<file path="config.mk">
export PLATFORM = ihp-sg13g2
export DESIGN_NAME = instruction_fetch
export DESIGN_NICKNAME = d
export VERILOG_FILES = /design/src/rtl/instruction_fetch_pkg.sv /design/src/rtl/if_id_reg.sv /design/src/rtl/instruction_fetch.sv
export SDC_FILE = /design/constraint.sdc
export NUM_CORES = 1
export LEC_CHECK = 0
export ABC_AREA = 0
export BUFFER_PORTS_ARGS = -buffer_cell sg13g2_buf_4
export CELL_PAD_IN_SITES_DETAIL_PLACEMENT = 1
export CELL_PAD_IN_SITES_GLOBAL_PLACEMENT = 1
export CORE_UTILIZATION = 35
export CTS_BUF_LIST = sg13g2_buf_16
export CTS_CLUSTER_DIAMETER = 30
export DETAILED_ROUTE_END_ITERATION = 6
export PLACE_DENSITY_LB_ADDON = 0.2
export SYNTH_ARGS = -nofsm -noshare
export SYNTH_HDL_FRONTEND = slang
export SYNTH_SLANG_ARGS = --single-unit
export TNS_END_PERCENT = 20
</file>
<file path="constraint.sdc">
create_clock -name clk -period 1.5 [get_ports clk]
set_clock_uncertainty 0.15 [all_clocks]
set_input_delay 0.3 -clock clk [delete_from_list [all_inputs] [get_ports clk]]
set_output_delay 0.3 -clock clk [all_outputs]
set_load 0.01 [all_outputs]
</file>
<file path="src/rtl/instruction_fetch_pkg.sv">
// Shared pipeline definitions for the fetch stage: NOP encoding, FSM states,
// reset PC default and PC increment.
package instruction_fetch_pkg;

  localparam logic [31:0] NOP_INSTR        = 32'h54000000;
  localparam logic [31:0] RESET_PC_DEFAULT = 32'h00000000;
  localparam int          PC_INCR          = 4;

  typedef enum logic {
    BOOT = 1'b0,
    RUN  = 1'b1
  } fetch_state_t;

endpackage

</file>
<file path="src/rtl/if_id_reg.sv">
// IF/ID pipeline register: bubble has priority over load; neither means hold.
module if_id_reg
  import instruction_fetch_pkg::*;
#(
  parameter int SIZE = 32
) (
  input  logic            clk,
  input  logic            reset,
  input  logic            load,
  input  logic            bubble,
  input  logic [0:SIZE-1] instr_in,
  input  logic [0:SIZE-1] next_pc_in,
  output logic [0:SIZE-1] instr,
  output logic [0:SIZE-1] next_pc,
  output logic            valid
);

  localparam logic [0:SIZE-1] BUBBLE_INSTR = SIZE'(NOP_INSTR);

  always_ff @(posedge clk or negedge reset) begin
    if (!reset) begin
      instr   <= BUBBLE_INSTR;
      next_pc <= '0;
      valid   <= 1'b0;
    end else if (bubble) begin
      instr   <= BUBBLE_INSTR;
      next_pc <= '0;
      valid   <= 1'b0;
    end else if (load) begin
      instr   <= instr_in;
      next_pc <= next_pc_in;
      valid   <= 1'b1;
    end
  end

endmodule

</file>
<file path="src/rtl/instruction_fetch.sv">
// Instruction fetch stage: PC register with BOOT/RUN control feeding the IF/ID
// register. imem_addr is the PC itself, so a fetch is issued the cycle the PC changes.
module instruction_fetch
  import instruction_fetch_pkg::*;
#(
  parameter int              SIZE     = 32,
  parameter logic [0:SIZE-1] RESET_PC = SIZE'(RESET_PC_DEFAULT)
) (
  input  logic            clk,
  input  logic            reset,
  input  logic            stall,
  input  logic            redirect,
  input  logic [0:SIZE-1] redirect_pc,
  input  logic            imem_ready,
  input  logic [0:SIZE-1] imem_data,
  output logic [0:SIZE-1] imem_addr,
  output logic [0:SIZE-1] nextPC_out,
  output logic [0:SIZE-1] instruction_out,
  output logic            valid_out,
  output logic            fsm_state
);

  localparam logic [0:SIZE-1] ALIGN_MASK = ~SIZE'(3);

  fetch_state_t    state;
  logic [0:SIZE-1] pc;
  logic [0:SIZE-1] pc_plus4;
  logic            load;
  logic            bubble;

  // Wraps modulo 2^SIZE by construction of the SIZE-bit add.
  assign pc_plus4  = pc + SIZE'(PC_INCR);
  assign imem_addr = pc;
  assign fsm_state = state;

  always_ff @(posedge clk or negedge reset) begin
    if (!reset) begin
      state <= BOOT;
      pc    <= RESET_PC & ALIGN_MASK;
    end else begin
      case (state)
        BOOT: state <= RUN;
        RUN: begin
          if (redirect)        pc <= redirect_pc & ALIGN_MASK;
          else if (stall)      pc <= pc;
          else if (imem_ready) pc <= pc_plus4;
        end
        default: state <= BOOT;
      endcase
    end
  end

  // Redirect beats stall beats a missing memory response.
  always_comb begin
    load   = 1'b0;
    bubble = 1'b0;
    if (state == BOOT)    bubble = 1'b1;
    else if (redirect)    bubble = 1'b1;
    else if (stall)       bubble = 1'b0;
    else if (!imem_ready) bubble = 1'b1;
    else                  load   = 1'b1;
  end

  if_id_reg #(
    .SIZE(SIZE)
  ) u_if_id_reg (
    .clk       (clk),
    .reset     (reset),
    .load      (load),
    .bubble    (bubble),
    .instr_in  (imem_data),
    .next_pc_in(pc_plus4),
    .instr     (instruction_out),
    .next_pc   (nextPC_out),
    .valid     (valid_out)
  );

endmodule

</file>
<file path="ihp-sg13g2_excerpts/config.mk">
# Some lines of ihp-sg13g2/config.mk
# The design's config.mk overrides what is set with ?=.
export DONT_USE_CELLS += \
sg13g2_lgcp_1 \
sg13g2_sighold \
sg13g2_slgcp_1 \
sg13g2_dfrbp_2
export MIN_ROUTING_LAYER    ?= Metal2
export MAX_ROUTING_LAYER    ?= Metal5
</file>
<file path="ihp-sg13g2_excerpts/tech.lef">
# Some lines of ihp-sg13g2/lef/sg13g2_tech.lef
LAYER Metal1
  TYPE ROUTING ;
  DIRECTION HORIZONTAL ;
  PITCH 0.42 ;
  WIDTH 0.16 ;
END Metal1
LAYER Metal2
  TYPE ROUTING ;
  DIRECTION VERTICAL ;
  PITCH 0.48 ;
  WIDTH 0.20 ;
END Metal2
LAYER Metal3
  TYPE ROUTING ;
  DIRECTION HORIZONTAL ;
  PITCH 0.42 ;
  WIDTH 0.20 ;
END Metal3
LAYER Metal4
  TYPE ROUTING ;
  DIRECTION VERTICAL ;
  PITCH 0.48 ;
  WIDTH 0.20 ;
END Metal4
LAYER Metal5
  TYPE ROUTING ;
  DIRECTION HORIZONTAL ;
  PITCH 0.42 ;
  WIDTH 0.20 ;
END Metal5
# Some lines of ihp-sg13g2/lef/sg13g2_stdcell.lef
SITE CoreSite
  CLASS CORE ;
  SIZE 0.48 BY 3.78 ;
END CoreSite
</file>
<file path="ihp-sg13g2_excerpts/setRC.tcl">
# Some lines of ihp-sg13g2/setRC.tcl
# kohm/um and pF/um, for estimates until the routed wires are extracted.
set_layer_rc -layer Metal2 -resistance 2.53519E-03 -capacitance 1.69121E-04
set_layer_rc -layer Metal3 -resistance 1.54329E-03 -capacitance 1.82832E-04
set_layer_rc -layer Metal4 -resistance 6.31424E-04 -capacitance 1.66454E-04
set_layer_rc -layer Metal5 -resistance 6.84051E-04 -capacitance 8.57431E-05
set_wire_rc -signal -resistance 2.07259E-03 -capacitance 1.73072E-04
set_wire_rc -clock -resistance 2.48603E-03 -capacitance 1.44812E-04
</file>
<file path="ihp-sg13g2_excerpts/cells.lib">
/* Parts of the Liberty data used for synthesis and timing (excerpt, values as in the source). It
   holds, for a selection of cell families, the type with the most instances after synthesis of run
   1. It also covers part of the worst setup path after layout of run 1. Some of that path's arcs
   have their delay table, with only the index points near the path's slews and loads. Everything
   else is left out. */
/* ihp-sg13g2/lib/sg13g2_stdcell_typ_1p20V_25C.lib */
library (sg13g2_stdcell_typ_1p20V_25C) {
  delay_model : table_lookup;
  capacitive_load_unit (1,pf);
  leakage_power_unit : "1pW";
  time_unit : "1ns";
  voltage_unit : "1V";
  nom_temperature : 25;
  nom_voltage : 1.2;
  operating_conditions (sg13g2_stdcell_typ_1p20V_25C) {
    process : 1;
    temperature : 25;
    voltage : 1.2;
  }
  lu_table_template (TIMING_DELAY_7x7ds1) {
    variable_1 : input_net_transition;
    variable_2 : total_output_net_capacitance;
  }
  cell (sg13g2_a22oi_1) {
    area : 10.8486;
    cell_leakage_power : 138.865;
    pin (Y) {
      direction : "output";
      function : "!((A1*A2)+(B1*B2))";
    }
    pin (A1) {
      direction : "input";
      capacitance : 0.00310361;
    }
    pin (A2) {
      direction : "input";
      capacitance : 0.00309569;
    }
    pin (B1) {
      direction : "input";
      capacitance : 0.00303787;
    }
    pin (B2) {
      direction : "input";
      capacitance : 0.00301539;
    }
  }
  cell (sg13g2_buf_2) {
    area : 9.072;
    pin (X) {
      direction : "output";
      function : "A";
      timing () {
        related_pin : "A";
        timing_sense : positive_unate;
        timing_type : combinational;
        cell_rise (TIMING_DELAY_7x7ds1) {
          index_1 ("0.0186, 0.0966, 0.174");
          index_2 ("0.001, 0.0468");
          values ( \
            "0.0560683, 0.126202", \
            "0.0935084, 0.164723", \
            "0.117733, 0.190429" \
          );
        }
      }
    }
    pin (A) {
      direction : "input";
      capacitance : 0.00261926;
    }
  }
  cell (sg13g2_dfrbpq_1) {
    area : 48.9888;
    cell_leakage_power : 510.516;
    pin (Q) {
      direction : "output";
      function : "IQ";
      timing () {
        related_pin : "CLK";
        timing_sense : non_unate;
        timing_type : rising_edge;
        cell_rise (TIMING_DELAY_7x7ds1) {
          index_1 ("0.0186, 0.0966, 0.174");
          index_2 ("0.001, 0.0234, 0.039");
          values ( \
            "0.156312, 0.221556, 0.264872", \
            "0.193883, 0.259702, 0.303134", \
            "0.219552, 0.28525, 0.328671" \
          );
        }
      }
    }
    pin (CLK) {
      direction : "input";
      capacitance : 0.00276968;
    }
    pin (D) {
      direction : "input";
      capacitance : 0.00141962;
    }
    pin (RESET_B) {
      direction : "input";
      capacitance : 0.00508666;
    }
    ff (IQ,IQN) {
      clear : "RESET_B'";
      clocked_on : "CLK";
      next_state : "D";
    }
  }
  cell (sg13g2_inv_1) {
    area : 5.4432;
    cell_leakage_power : 63.0032;
    pin (Y) {
      direction : "output";
      function : "!(A)";
    }
    pin (A) {
      direction : "input";
      capacitance : 0.00286745;
    }
  }
  cell (sg13g2_nand2_1) {
    area : 7.2576;
    cell_leakage_power : 81.2456;
    pin (Y) {
      direction : "output";
      function : "!(A*B)";
    }
    pin (A) {
      direction : "input";
      capacitance : 0.00288593;
    }
    pin (B) {
      direction : "input";
      capacitance : 0.00297812;
    }
  }
  cell (sg13g2_nand4_1) {
    area : 10.8864;
    pin (Y) {
      direction : "output";
      function : "!(A*B*C*D)";
      timing () {
        related_pin : "D";
        timing_sense : negative_unate;
        timing_type : combinational;
        cell_fall (TIMING_DELAY_7x7ds1) {
          index_1 ("0.174, 0.3294, 0.6408");
          index_2 ("0.001, 0.0234");
          values ( \
            "0.1265, 0.313436", \
            "0.15249, 0.354015", \
            "0.187634, 0.422377" \
          );
        }
      }
    }
    pin (A) {
      direction : "input";
      capacitance : 0.00287103;
    }
    pin (B) {
      direction : "input";
      capacitance : 0.00301034;
    }
    pin (C) {
      direction : "input";
      capacitance : 0.00302907;
    }
    pin (D) {
      direction : "input";
      capacitance : 0.00299934;
    }
  }
  cell (sg13g2_nor4_1) {
    area : 10.8864;
    pin (Y) {
      direction : "output";
      function : "!(A+B+C+D)";
      timing () {
        related_pin : "A";
        timing_sense : negative_unate;
        timing_type : combinational;
        cell_rise (TIMING_DELAY_7x7ds1) {
          index_1 ("0.0186, 0.0966, 0.174");
          index_2 ("0.001, 0.0234, 0.039");
          values ( \
            "0.11587, 0.382602, 0.56597", \
            "0.141161, 0.408673, 0.592505", \
            "0.158012, 0.427982, 0.612178" \
          );
        }
      }
    }
    pin (A) {
      direction : "input";
      capacitance : 0.00298675;
    }
    pin (B) {
      direction : "input";
      capacitance : 0.003003;
    }
    pin (C) {
      direction : "input";
      capacitance : 0.00297233;
    }
    pin (D) {
      direction : "input";
      capacitance : 0.00283259;
    }
  }
}
</file>
### Use of the excerpt's cells after synthesis of run 1

Instances and area:

| library cell | count | total area (um2) |
|---|---|---|
| dfrbpq_1 | 94 | 4604.9 |
| inv_1 | 57 | 310.3 |
| nand2_1 | 55 | 399.2 |
| a22oi_1 | 53 | 575.0 |
| nand4_1 | 17 | 185.1 |
| buf_2 | 11 | 99.8 |
| nor4_1 | 4 | 43.5 |
| types not in the excerpt (28) | 245 | 2688.9 |
| total | 536 | 8906.7 |

### Slew, load and delay along the final worst setup path of run 1

Loads are pin plus wire capacitance. Wire resistance can move a delay away from a plain table lookup.

| start of the path | value |
|---|---|
| path type | register -> register |
| launch clock arrival | 0.2166 ns |

Arc by arc:

| library cell | pins | edges | input wire delay (ns) | input transition (ns) | load capacitance (pF) | cell delay (ns) | arrival at the output (ns) |
|---|---|---|---|---|---|---|---|
| dfrbpq_1 | CLK -> Q | rise -> rise | 0.0000 | 0.0251 | 0.0098 | 0.1850 | 0.4016 |
| buf_2 | A -> X | rise -> rise | 0.0000 | 0.0492 | 0.0192 | 0.0987 | 0.5003 |
| and4_1 | B -> X | rise -> rise | 0.0002 | 0.0497 | 0.0148 | 0.1905 | 0.6910 |
| buf_1 | A -> X | rise -> rise | 0.0002 | 0.0827 | 0.0055 | 0.0904 | 0.7816 |
| nand2_1 | B -> Y | rise -> fall | 0.0001 | 0.0338 | 0.0087 | 0.0725 | 0.8542 |
| nor4_1 | A -> Y | fall -> rise | 0.0001 | 0.0677 | 0.0134 | 0.2801 | 1.1343 |
| nand4_1 | D -> Y | rise -> fall | 0.0002 | 0.2800 | 0.0042 | 0.1728 | 1.3073 |
| and3_1 | B -> X | fall -> fall | 0.0000 | 0.0989 | 0.0048 | 0.1132 | 1.4205 |

| at the end point | value |
|---|---|
| data arrival time | 1.4206 ns |
| required time | 1.4496 ns |
| path slack | 0.0290 ns |

==> results_dict.tcl, run 1 <==
set metrics [dict create \
    synth-main-ff-cell "dfrbpq_1" \
    htreeDepth 4 \
    max_slew.worst_pin.slew_ns 0.303 \
    drt-pass1-iter-count 4 \
    synth-seq-cells 94 \
    first_iter_violations 243 \
    grt_max_degree 17 \
    whs_endpoint "u_if_id_reg.instr[3]$_DFFE_PN1P_" \
    fanout_violations 1 \
    crit_type "flop to flop" \
    core_area_sq_mm 0.0246 \
    start_util_pct 36.2 \
    drv_cap 0 \
    syn_area_sq_mm 0.00891 \
    whs_ns 0.0871 \
    rsz0062_at_grt "true" \
    finalWorstPathRequiredPeriod_ns 1.47 \
    antenna_found_initial 0 \
    n_antenna_cell 0 \
    synth.avg_cell_area_sq_um 16.6 \
    fp.dieW_microns 195 \
    ir_worst_vdd_mv 7.70 \
    ys_warn_count 1 \
    numCtsBuffers 17 \
    ff2ff_path_depth 7 \
    gp_congestion 0.546 \
    place_hpwl_mm 20.7 \
    final_nets 865 \
    synth_cell_type_count 35 \
    r2r_end "imem_addr[0]$_DFFE_PN0P_" \
    run_status "finished with violations" \
    grt_overflow 0 \
    cts_sinks 94 \
    ant_nets 0 \
    ys_seq_area_share_pct 51.7 \
    pin_count 167 \
    fin_crit_sh_pct 98.1 \
    clk_latency_ns 0.22 \
    power.leakage_nw 770 \
    viasPerCell 5.89 \
    dieArea_sq_mm 0.0378 \
    drive_gt1_share_pct 27.6 \
    pre_cts_slack_ns -0.0200 \
    worst_slack_ns 0.0290 \
    numPortBuffers 160 \
    taps 0 \
    synth.largest_area_cell "dfrbpq_1" \
    endpoint_kind "flop" \
    drc 0 \
    pwr_density_cell_mw_per_mm2 560 \
    cts_root_buffer "buf_16" \
    grt_pass1_wl_mm 38.5 \
    instances_no_fill 809 \
    rrSetupSlack_ns 0.03 \
    syn_to_final_growth_pct 42.7 \
    die_y_microns 195 \
    fmax_mhz 680 \
    startpoint_type "flop" \
    detail_route.wl_per_cell_microns 31.5 \
    num_rows 41 \
    yosys-top-cells-count "dfrbpq_1, inv_1, nand2_1, a22oi_1, o21ai_1" \
    min_from "imem_data[3]" \
    hold_path.class "input pin to flop" \
    first_global_vias 5238 \
    violations "max-fanout violations" \
    cp.required_ns 1.45 \
    crit_arrival_ns 1.42 \
    r2r_start "imem_addr[22]$_DFFE_PN0P_" \
    cts_buffer_depth 2 \
    hold_depth 2 \
    ctsHoldBuffers 0 \
    num_vias 4764 \
    final_hold_viol_count 0 \
    slew_viol_final 0 \
    synthTopCellsByArea "dfrbpq_1, a22oi_1, o21ai_1" \
    place_inst 771 \
    relSlewSlack_pct 87.9 \
    wirelength_mm 25.5 \
    crit_fanout 3 \
    track_usage_pct 8.94 \
    finalSetupViolCount 0 \
    synth_most_common_cell "dfrbpq_1" \
    cts_tree "done" \
    synthCells 536 \
    synth_top_area_share_pct 51.7 \
    fin_setup_tns_ns 0 \
    cts.clk_slew.worst_paths_ns 0.03 \
]
cells by family (layout without fill, tap and decap cells):
| group | Yosys count | count (layout) | share of synthesized area [%] |
|---|---|---|---|
| compound gates | 126 | 126 | 14.7 |
| xor+xnor | 25 | 25 | 4.07 |
| buf+inv | 106 | 376 | 10.2 |
| flops | 94 | 94 | 51.7 |
| mux | 1 | 1 | 0.204 |
| other cells | 2 | 5 | 0.163 |
| simple gates | 182 | 182 | 19.0 |
state kept, by name, indices dropped and copies added, names as in the netlist:
name,cells
u_if_id_reg.next_pc,30
fsm_state,1
u_if_id_reg.valid,1
imem_addr,30
u_if_id_reg.instr,32
report_power, final:
group / internal [mW] / switching, mW
registers: 3.57 / 0.0908
logic: 0.477 / 0.509
clock network: 1.66 / 0.804
total: 5.72 / 1.40
placed cells by master (no fill, tap or decap), types with 17 or more instances in the layout:
master / synthesis / routed
buf_4: 5 / 167
nor2_1: 18 / 17
dfrbpq_1: 94 / 89
a22oi_1: 53 / 53
o21ai_1: 49 / 49
buf_1: 22 / 94
nand3_1: 27 / 27
buf_16: 1 / 17
inv_1: 57 / 72
nand4_1: 17 / 17
nand2_1: 55 / 54
area by class of cell:
cell class                      instances  area [sq um]
Clock buffer                           17           771
Timing Repair Buffer                  286          3490
Inverter                               58           318
Fill cell                            1664         11900
Multi-Input combinational cell        334          3400
Tie cell                                5          36.3
Clock inverter                         15          81.6
Sequential cell                        94          4610
critical path: stages (launching register included):
cell and delay, ns:
dfrbpq_1 0.19, buf_2 0.10, and4_1 0.19, buf_1 0.09
nand2_1 0.07, nor4_1 0.28, nand4_1 0.17, and3_1 0.11
stage by stage:
| step | power, mW | area, sq um | util (%) |
|---|---|---|---|
| final | 7.12 | 12700 | 51.6 |
| after global placement | 4.62 | 11700 | 47.6 |
| after floorplan | 4.13 | 8930 | - |
| after CTS | 7.13 | 12600 | 51.1 |
| after global routing | 7.35 | 12700 | 51.6 |
| after detailed placement | 4.65 | 11700 | 47.6 |
worst max-delay path by stage:
stage | slack (ns) | endpoint | from
6_report | 0.03 | imem_addr[0]$_DFFE_PN0P_ | imem_addr[22]$_DFFE_PN0P_
5_1_grt | -0.06 | imem_addr[0]$_DFFE_PN0P_ | imem_addr[22]$_DFFE_PN0P_
4_1_cts | 0.01 | u_if_id_reg.next_pc[0]$_DFFE_PN0P_ | imem_addr[22]$_DFFE_PN0P_
3_5_place_dp | -0.02 | imem_addr[9]$_DFFE_PN0P_ | imem_addr[29]$_DFFE_PN0P_
3_3_place_gp | 0.02 | imem_addr[5]$_DFFE_PN0P_ | imem_ready
2_1_floorplan | 0.002 | imem_addr[11]$_DFFE_PN0P_ | imem_addr[27]$_DFFE_PN0P_
timing repair:
item,CTS,global route
pin swaps,3,10
cloned,0,0
setup buffers,1,5
setup endpoints to repair,6,29
resized for setup,0,16
layer usage:
layer   global-route usage, %  wire [microns]  part of all wire, %
Metal3                   14.6           11600                   45
Metal5                      0               0                    0
Metal4                  0.104             403                  1.6
Metal2                   21.8           13500                   53
No activity file was read; power rests on OpenSTA's default activity.
==> run 2: changes to the inputs <==
- CELL_PAD_IN_SITES_GLOBAL_PLACEMENT: 1 -> 2
- CORE_UTILIZATION: 35 -> 30
==> run 2 against run 1 <==
Net effect:
- the run still ends with max-fanout violations unresolved
- combinational power decreased by 2%
- worst hold slack improved by 0.0016 ns
- sequential share of layout area decreased by 0.28 points
- worst setup slack improved by 0.031 ns
- sequential cell count unchanged
- cell count increased by 0.49%
==> results_dict.tcl, run 2 (same netlist as run 1, synthesis figures left out) <==
set metrics [dict create \
    cts_buffer_depth 2 \
    fin_crit_sh_pct 96.0 \
    grt_overflow 0 \
    instances_no_fill 813 \
    max_slew.worst_pin.slew_ns 0.278 \
    pin_count 167 \
    rrSetupSlack_ns 0.06 \
    drv_cap 0 \
    ir_worst_vdd_mv 12.3 \
    cts_root_buffer "buf_16" \
    numPortBuffers 160 \
    htreeDepth 4 \
    die_y_microns 207 \
    power.leakage_nw 1060 \
    place_area_sq_mm 0.0118 \
    crit_arrival_ns 1.38 \
    combinationalPowerShare_pct 13.6 \
    drc 0 \
    finalWorstPathRequiredPeriod_ns 1.44 \
    cts_sinks 94 \
    crit_type "flop to flop" \
    power.share.sequential_pct 51.4 \
    wl_metal4_microns 733 \
    whs_endpoint "u_if_id_reg.instr[5]$_DFFE_PN1P_" \
    final_nets 869 \
    metal2_length_mm 13.1 \
    cts_tree "done" \
    fill_cells 2012 \
    rsz0062_at_grt "true" \
    track_usage_pct 8.13 \
    hold_path.class "input pin to flop" \
    start_util_pct 30.5 \
    fin_setup_tns_ns 0 \
    fp.dieW_microns 207 \
    r2r_end "u_if_id_reg.next_pc[0]$_DFFE_PN0P_" \
    relSlewSlack_pct 88.9 \
    ant_nets 0 \
    num_vias 4788 \
    r2r_start "imem_addr[16]$_DFFE_PN0P_" \
    cts.clk_slew.worst_paths_ns 0.03 \
    cp.required_ns 1.44 \
    stdcell_area_sq_mm 0.0128 \
    first_iter_violations 156 \
    place_inst 771 \
    switchingPower_mw 1.41 \
    gp_congestion 0.514 \
    grt_pass1_wl_mm 38.7 \
    pwr_density_cell_mw_per_mm2 555 \
    fanout_violations 1 \
    dieArea_sq_mm 0.0430 \
    run_status "finished with violations" \
    slew_viol_final 0 \
    num_rows 45 \
    switching_share_pct 19.8 \
    startpoint_type "flop" \
    wl_metal3_mm 12.3 \
    ff2ff_path_depth 6 \
    layout_common_cells "buf_4, buf_1, dfrbpq_1" \
    largest_register_ffs 32 \
    layout_commonest_cell "buf_4" \
    violations "max-fanout violations" \
    n_antenna_cell 0 \
    drt-pass1-iter-count 4 \
    taps 0 \
    viasPerCell 5.89 \
    fmax_mhz 694 \
    min_from "imem_data[5]" \
    internal-power_mw 5.71 \
    detail_route.wl_per_cell_microns 32.1 \
    core_area_sq_mm 0.0292 \
    grt_max_degree 17 \
    ctsHoldBuffers 0 \
    finalSetupViolCount 0 \
    wirelength_mm 26.1 \
    final_util_pct 43.8 \
    hold_depth 2 \
    final_hold_viol_count 0 \
    crit_fanout 3 \
    place_hpwl_mm 21.4 \
    antenna_found_initial 0 \
    drive_gt1_share_pct 28.9 \
    regMostFlops "u_if_id_reg.instr" \
    endpoint_kind "flop" \
    syn_to_final_growth_pct 43.9 \
    first_global_vias 5231 \
    clkPwrFrac_pct 34.9 \
    clk_latency_ns 0.23 \
    numCtsBuffers 17 \
]
run 2: power by group through the flow:
stage / clock, mW / sequential (mW) / combinational (mW)
2_1_floorplan: 0 / 3.72 / 0.418
3_3_place_gp: 0 / 3.68 / 0.945
3_5_place_dp: 0 / 3.68 / 0.966
4_1_cts: 2.54 / 3.65 / 0.970
5_1_grt: 2.66 / 3.67 / 1.06
6_report: 2.49 / 3.66 / 0.971
run 2: worst max-delay path, cell delays in order (launching register included):
cell,delay (ns)
dfrbpq_1,0.18
nand3_1,0.19
nor4_1,0.27
nand4_1,0.15
buf_2,0.12
xnor2_1,0.13
o21ai_1,0.10
run 2: area by class of cell:
class | instances | area, sq um | share of cell area [%]
Sequential cell | 94 | 4620 | 36.0
Timing Repair Buffer | 290 | 3580 | 27.9
Multi-Input combinational cell | 334 | 3410 | 26.6
Clock buffer | 17 | 771 | 6.02
Inverter | 58 | 318 | 2.48
Clock inverter | 15 | 81.6 | 0.637
Tie cell | 5 | 36.3 | 0.283
run 2: how the worst max path moves through the flow:
stage / depth (start not counted) / start / slack, ns / endpoint
2_1_floorplan: 7 / imem_addr[27]$_DFFE_PN0P_ / 0.002 / imem_addr[11]$_DFFE_PN0P_
5_1_grt: 7 / imem_addr[16]$_DFFE_PN0P_ / -0.10 / imem_addr[7]$_DFFE_PN0P_
6_report: 6 / imem_addr[16]$_DFFE_PN0P_ / 0.06 / u_if_id_reg.next_pc[0]$_DFFE_PN0P_
3_5_place_dp: 9 / imem_ready / -0.05 / u_if_id_reg.instr[4]$_DFFE_PN0P_
4_1_cts: 6 / imem_addr[22]$_DFFE_PN0P_ / 0.009 / imem_addr[11]$_DFFE_PN0P_
3_3_place_gp: 8 / imem_ready / -0.05 / imem_addr[5]$_DFFE_PN0P_
run 2: layer usage:
metal | up-vias | global-route usage, % | part of all wire, %
Metal4 | 0 | 0.0932 | 2.8
Metal3 | 74 | 13.8 | 47
Metal2 | 2248 | 19.1 | 50
Metal1 | 2466 | - | -
Metal5 | - | 0 | 0
run 2: stage by stage:
stage / worst slack, ns / hold WS, ns / total power, mW
5_1_grt: -0.101 / 0.00929 / 7.39
2_1_floorplan: 0.00216 / 0.113 / 4.13
6_report: 0.0600 / 0.0887 / 7.12
3_3_place_gp: -0.0469 / 0.125 / 4.62
3_5_place_dp: -0.0463 / 0.130 / 4.65
4_1_cts: 0.00860 / 0.0616 / 7.16
run 2: timing repair:
action                                  in CTS  in global routing
resized for setup                            0                 17
endpoints found under the setup margin       1                 36
cloned                                       0                  0
pin swaps                                    1                 20
setup buffers                                0                 11
==> run 3: changes to the inputs <==
- CORE_MARGIN: unset -> 24
- REMOVE_ABC_BUFFERS: unset -> 1
==> run 3 against run 2 <==
Net effect:
- via count decreased by 0.46%
- cell count decreased by 2.1%
- routed wire length decreased by 0.20%
- the flow still finishes with violations (max-fanout violations)
- worst hold slack got worse by 0.0053 ns
- maximum frequency decreased by 1.6%
- power decreased by 1.2%
- count of clock-buffer cells in the layout unchanged
- largest power group unchanged
- sequential cell count unchanged
- global-route usage decreased by 0.96 points
- worst setup slack got worse by 0.023 ns
- critical endpoint is now imem_addr[0]$_DFFE_PN0P_
==> results_dict.tcl, run 3 (same netlist as run 1, synthesis figures left out) <==
set metrics [dict create \
    startpoint_type "flop" \
    cts_root_buffer "buf_16" \
    crit_type "flop to flop" \
    metal2_length_mm 12.9 \
    layout_commonest_cell "buf_4" \
    taps 0 \
    cp_slowest_stage_delay_ns 0.29 \
    ff2ff_path_depth 6 \
    core_area_sq_mm 0.0287 \
    crit_slowest_cell "nor4_1" \
    pwr_density_cell_mw_per_mm2 556 \
    ctsHoldBuffers 0 \
    wl_metal4_microns 197 \
    fin_crit_sh_pct 97.5 \
    place_area_sq_mm 0.0118 \
    ir_worst_vdd_mv 13.5 \
    antenna_found_initial 0 \
    dieArea_sq_mm 0.0485 \
    relSlewSlack_pct 88.8 \
    num_vias 4766 \
    crit_chain "nand3_1, nor4_1, nand4_1, buf_2, o21ai_1, and3_1" \
    rsz0062_at_grt "true" \
    track_usage_pct 7.17 \
    fp.dieW_microns 220 \
    numCtsBuffers 17 \
    largest_register_ffs 32 \
    cts.clk_slew.worst_paths_ns 0.02 \
    cts_tree "done" \
    pin_count 167 \
    crit_fanout 4 \
    grt_pass1_wl_mm 38.6 \
    power.leakage_nw 1030 \
    syn_to_final_growth_pct 41.9 \
    grt_max_degree 17 \
    run_status "finished with violations" \
    pre_cts_slack_ns -0.0180 \
    fanout_violations 1 \
    numPortBuffers 160 \
    drc 0 \
    die_y_microns 220 \
    regMostFlops "u_if_id_reg.instr" \
    place_inst 770 \
    slew_viol_final 0 \
    viasPerCell 5.99 \
    finalWorstPathRequiredPeriod_ns 1.46 \
    cts_buffer_depth 2 \
    wl_metal3_mm 13.0 \
    fmax_mhz 684 \
    finalSetupViolCount 0 \
    instances_no_fill 796 \
    drive_gt1_share_pct 27.9 \
    drt-pass1-iter-count 4 \
    drv_cap 0 \
    clk_latency_ns 0.22 \
    gp_congestion 0.568 \
    grt_overflow 0 \
    layout_common_cells "buf_4, buf_1, dfrbpq_1" \
    n_antenna_cell 0 \
    hold_path.class "input pin to flop" \
    cp.required_ns 1.45 \
    fill_cells 1964 \
    total_power_mw 7.03 \
    first_iter_violations 217 \
    num_rows 44 \
    final_hold_viol_count 0 \
    htreeDepth 4 \
    wirelength_mm 26.1 \
    hold_depth 2 \
    start_util_pct 31.1 \
    whs_ns 0.0834 \
    ant_nets 0 \
    endpoint_kind "flop" \
    max_slew.worst_pin.slew_ns 0.280 \
    cts_sinks 94 \
    final_nets 865 \
    crit_arrival_ns 1.41 \
    place_hpwl_mm 21.7 \
    detail_route.wl_per_cell_microns 32.8 \
    worst_slack_ns 0.0371 \
    violations "max-fanout violations" \
    first_global_vias 5236 \
    stdcell_area_sq_mm 0.0126 \
]
## run 3: changes by cell type in the layout (fill, tap and decap cells not counted), moves of 2 or more
cell | previous run | this run
nand2_1 | 52 | 55
dfrbpq_1 | 88 | 91
inv_1 | 72 | 59
dfrbpq_2 | 6 | 3
buf_1 | 90 | 92
nand2_2 | 3 | 0
buf_4 | 166 | 168
buf_2 | 21 | 15
## run 3: final cells by class
cell class,instances,area [sq um],share of cell area [%]
multi-input cells,334,3400,26.9
clock buffers,17,771,6.10
repair buffers,286,3500,27.7
flip-flops and latches,94,4610,36.5
inverters,58,318,2.51
clock inverters,2,10.9,0.0861
tie cells,5,36.3,0.287
## run 3: critical path, delay by kind of cell, from the launching register on
family,cells,cell delay [ns]
and+or+nand+nor,4,0.78
AOI/OAI and AO/OA,1,0.09
DFF,1,0.20
buffers and inverters,1,0.12
## run 3: power breakdown
group,switching [mW],internal (mW),total [mW]
registers,0.0801,3.57,3.65
clock network,0.785,1.64,2.42
logic,0.492,0.461,0.952
## run 3: worst paths after layout
kind	startpoint	endpoint	slack, ns
max	imem_addr[17]$_DFFE_PN0P_	imem_addr[0]$_DFFE_PN0P_	0.04
max reg2reg	imem_addr[17]$_DFFE_PN0P_	imem_addr[0]$_DFFE_PN0P_	0.04
min reg2reg	u_if_id_reg.instr[3]$_DFFE_PN1P_	u_if_id_reg.instr[3]$_DFFE_PN1P_	0.14
min	imem_data[5]	u_if_id_reg.instr[5]$_DFFE_PN1P_	0.08
max in group asynchronous	reset	imem_addr[23]$_DFFE_PN0P_	0.65
min in group asynchronous	reset	imem_addr[18]$_DFFE_PN0P_	0.24
## run 3: what timing repair did
item                                    in CTS  in global routing
endpoints found under the setup margin       0                 26
resized for setup                            0                  7
setup buffers                                0                  7
## run 3: per-stage QoR
stage	TNS, ns	utilization [%]
2_1_floorplan	-34.89	-
5_1_grt	-0.132	44.1
3_5_place_dp	-0.0608	41.1
6_report	0	44.1
3_3_place_gp	0	41.1
4_1_cts	0	43.8
## run 3: routing by layer
metal | global-route usage (%) | part of all wire [%] | up-vias
Metal1 | - | - | 2449
Metal4 | 0.0273 | 0.76 | 0
Metal5 | 0 | 0 | -
Metal2 | 16.3 | 49 | 2273
Metal3 | 12.7 | 50 | 44
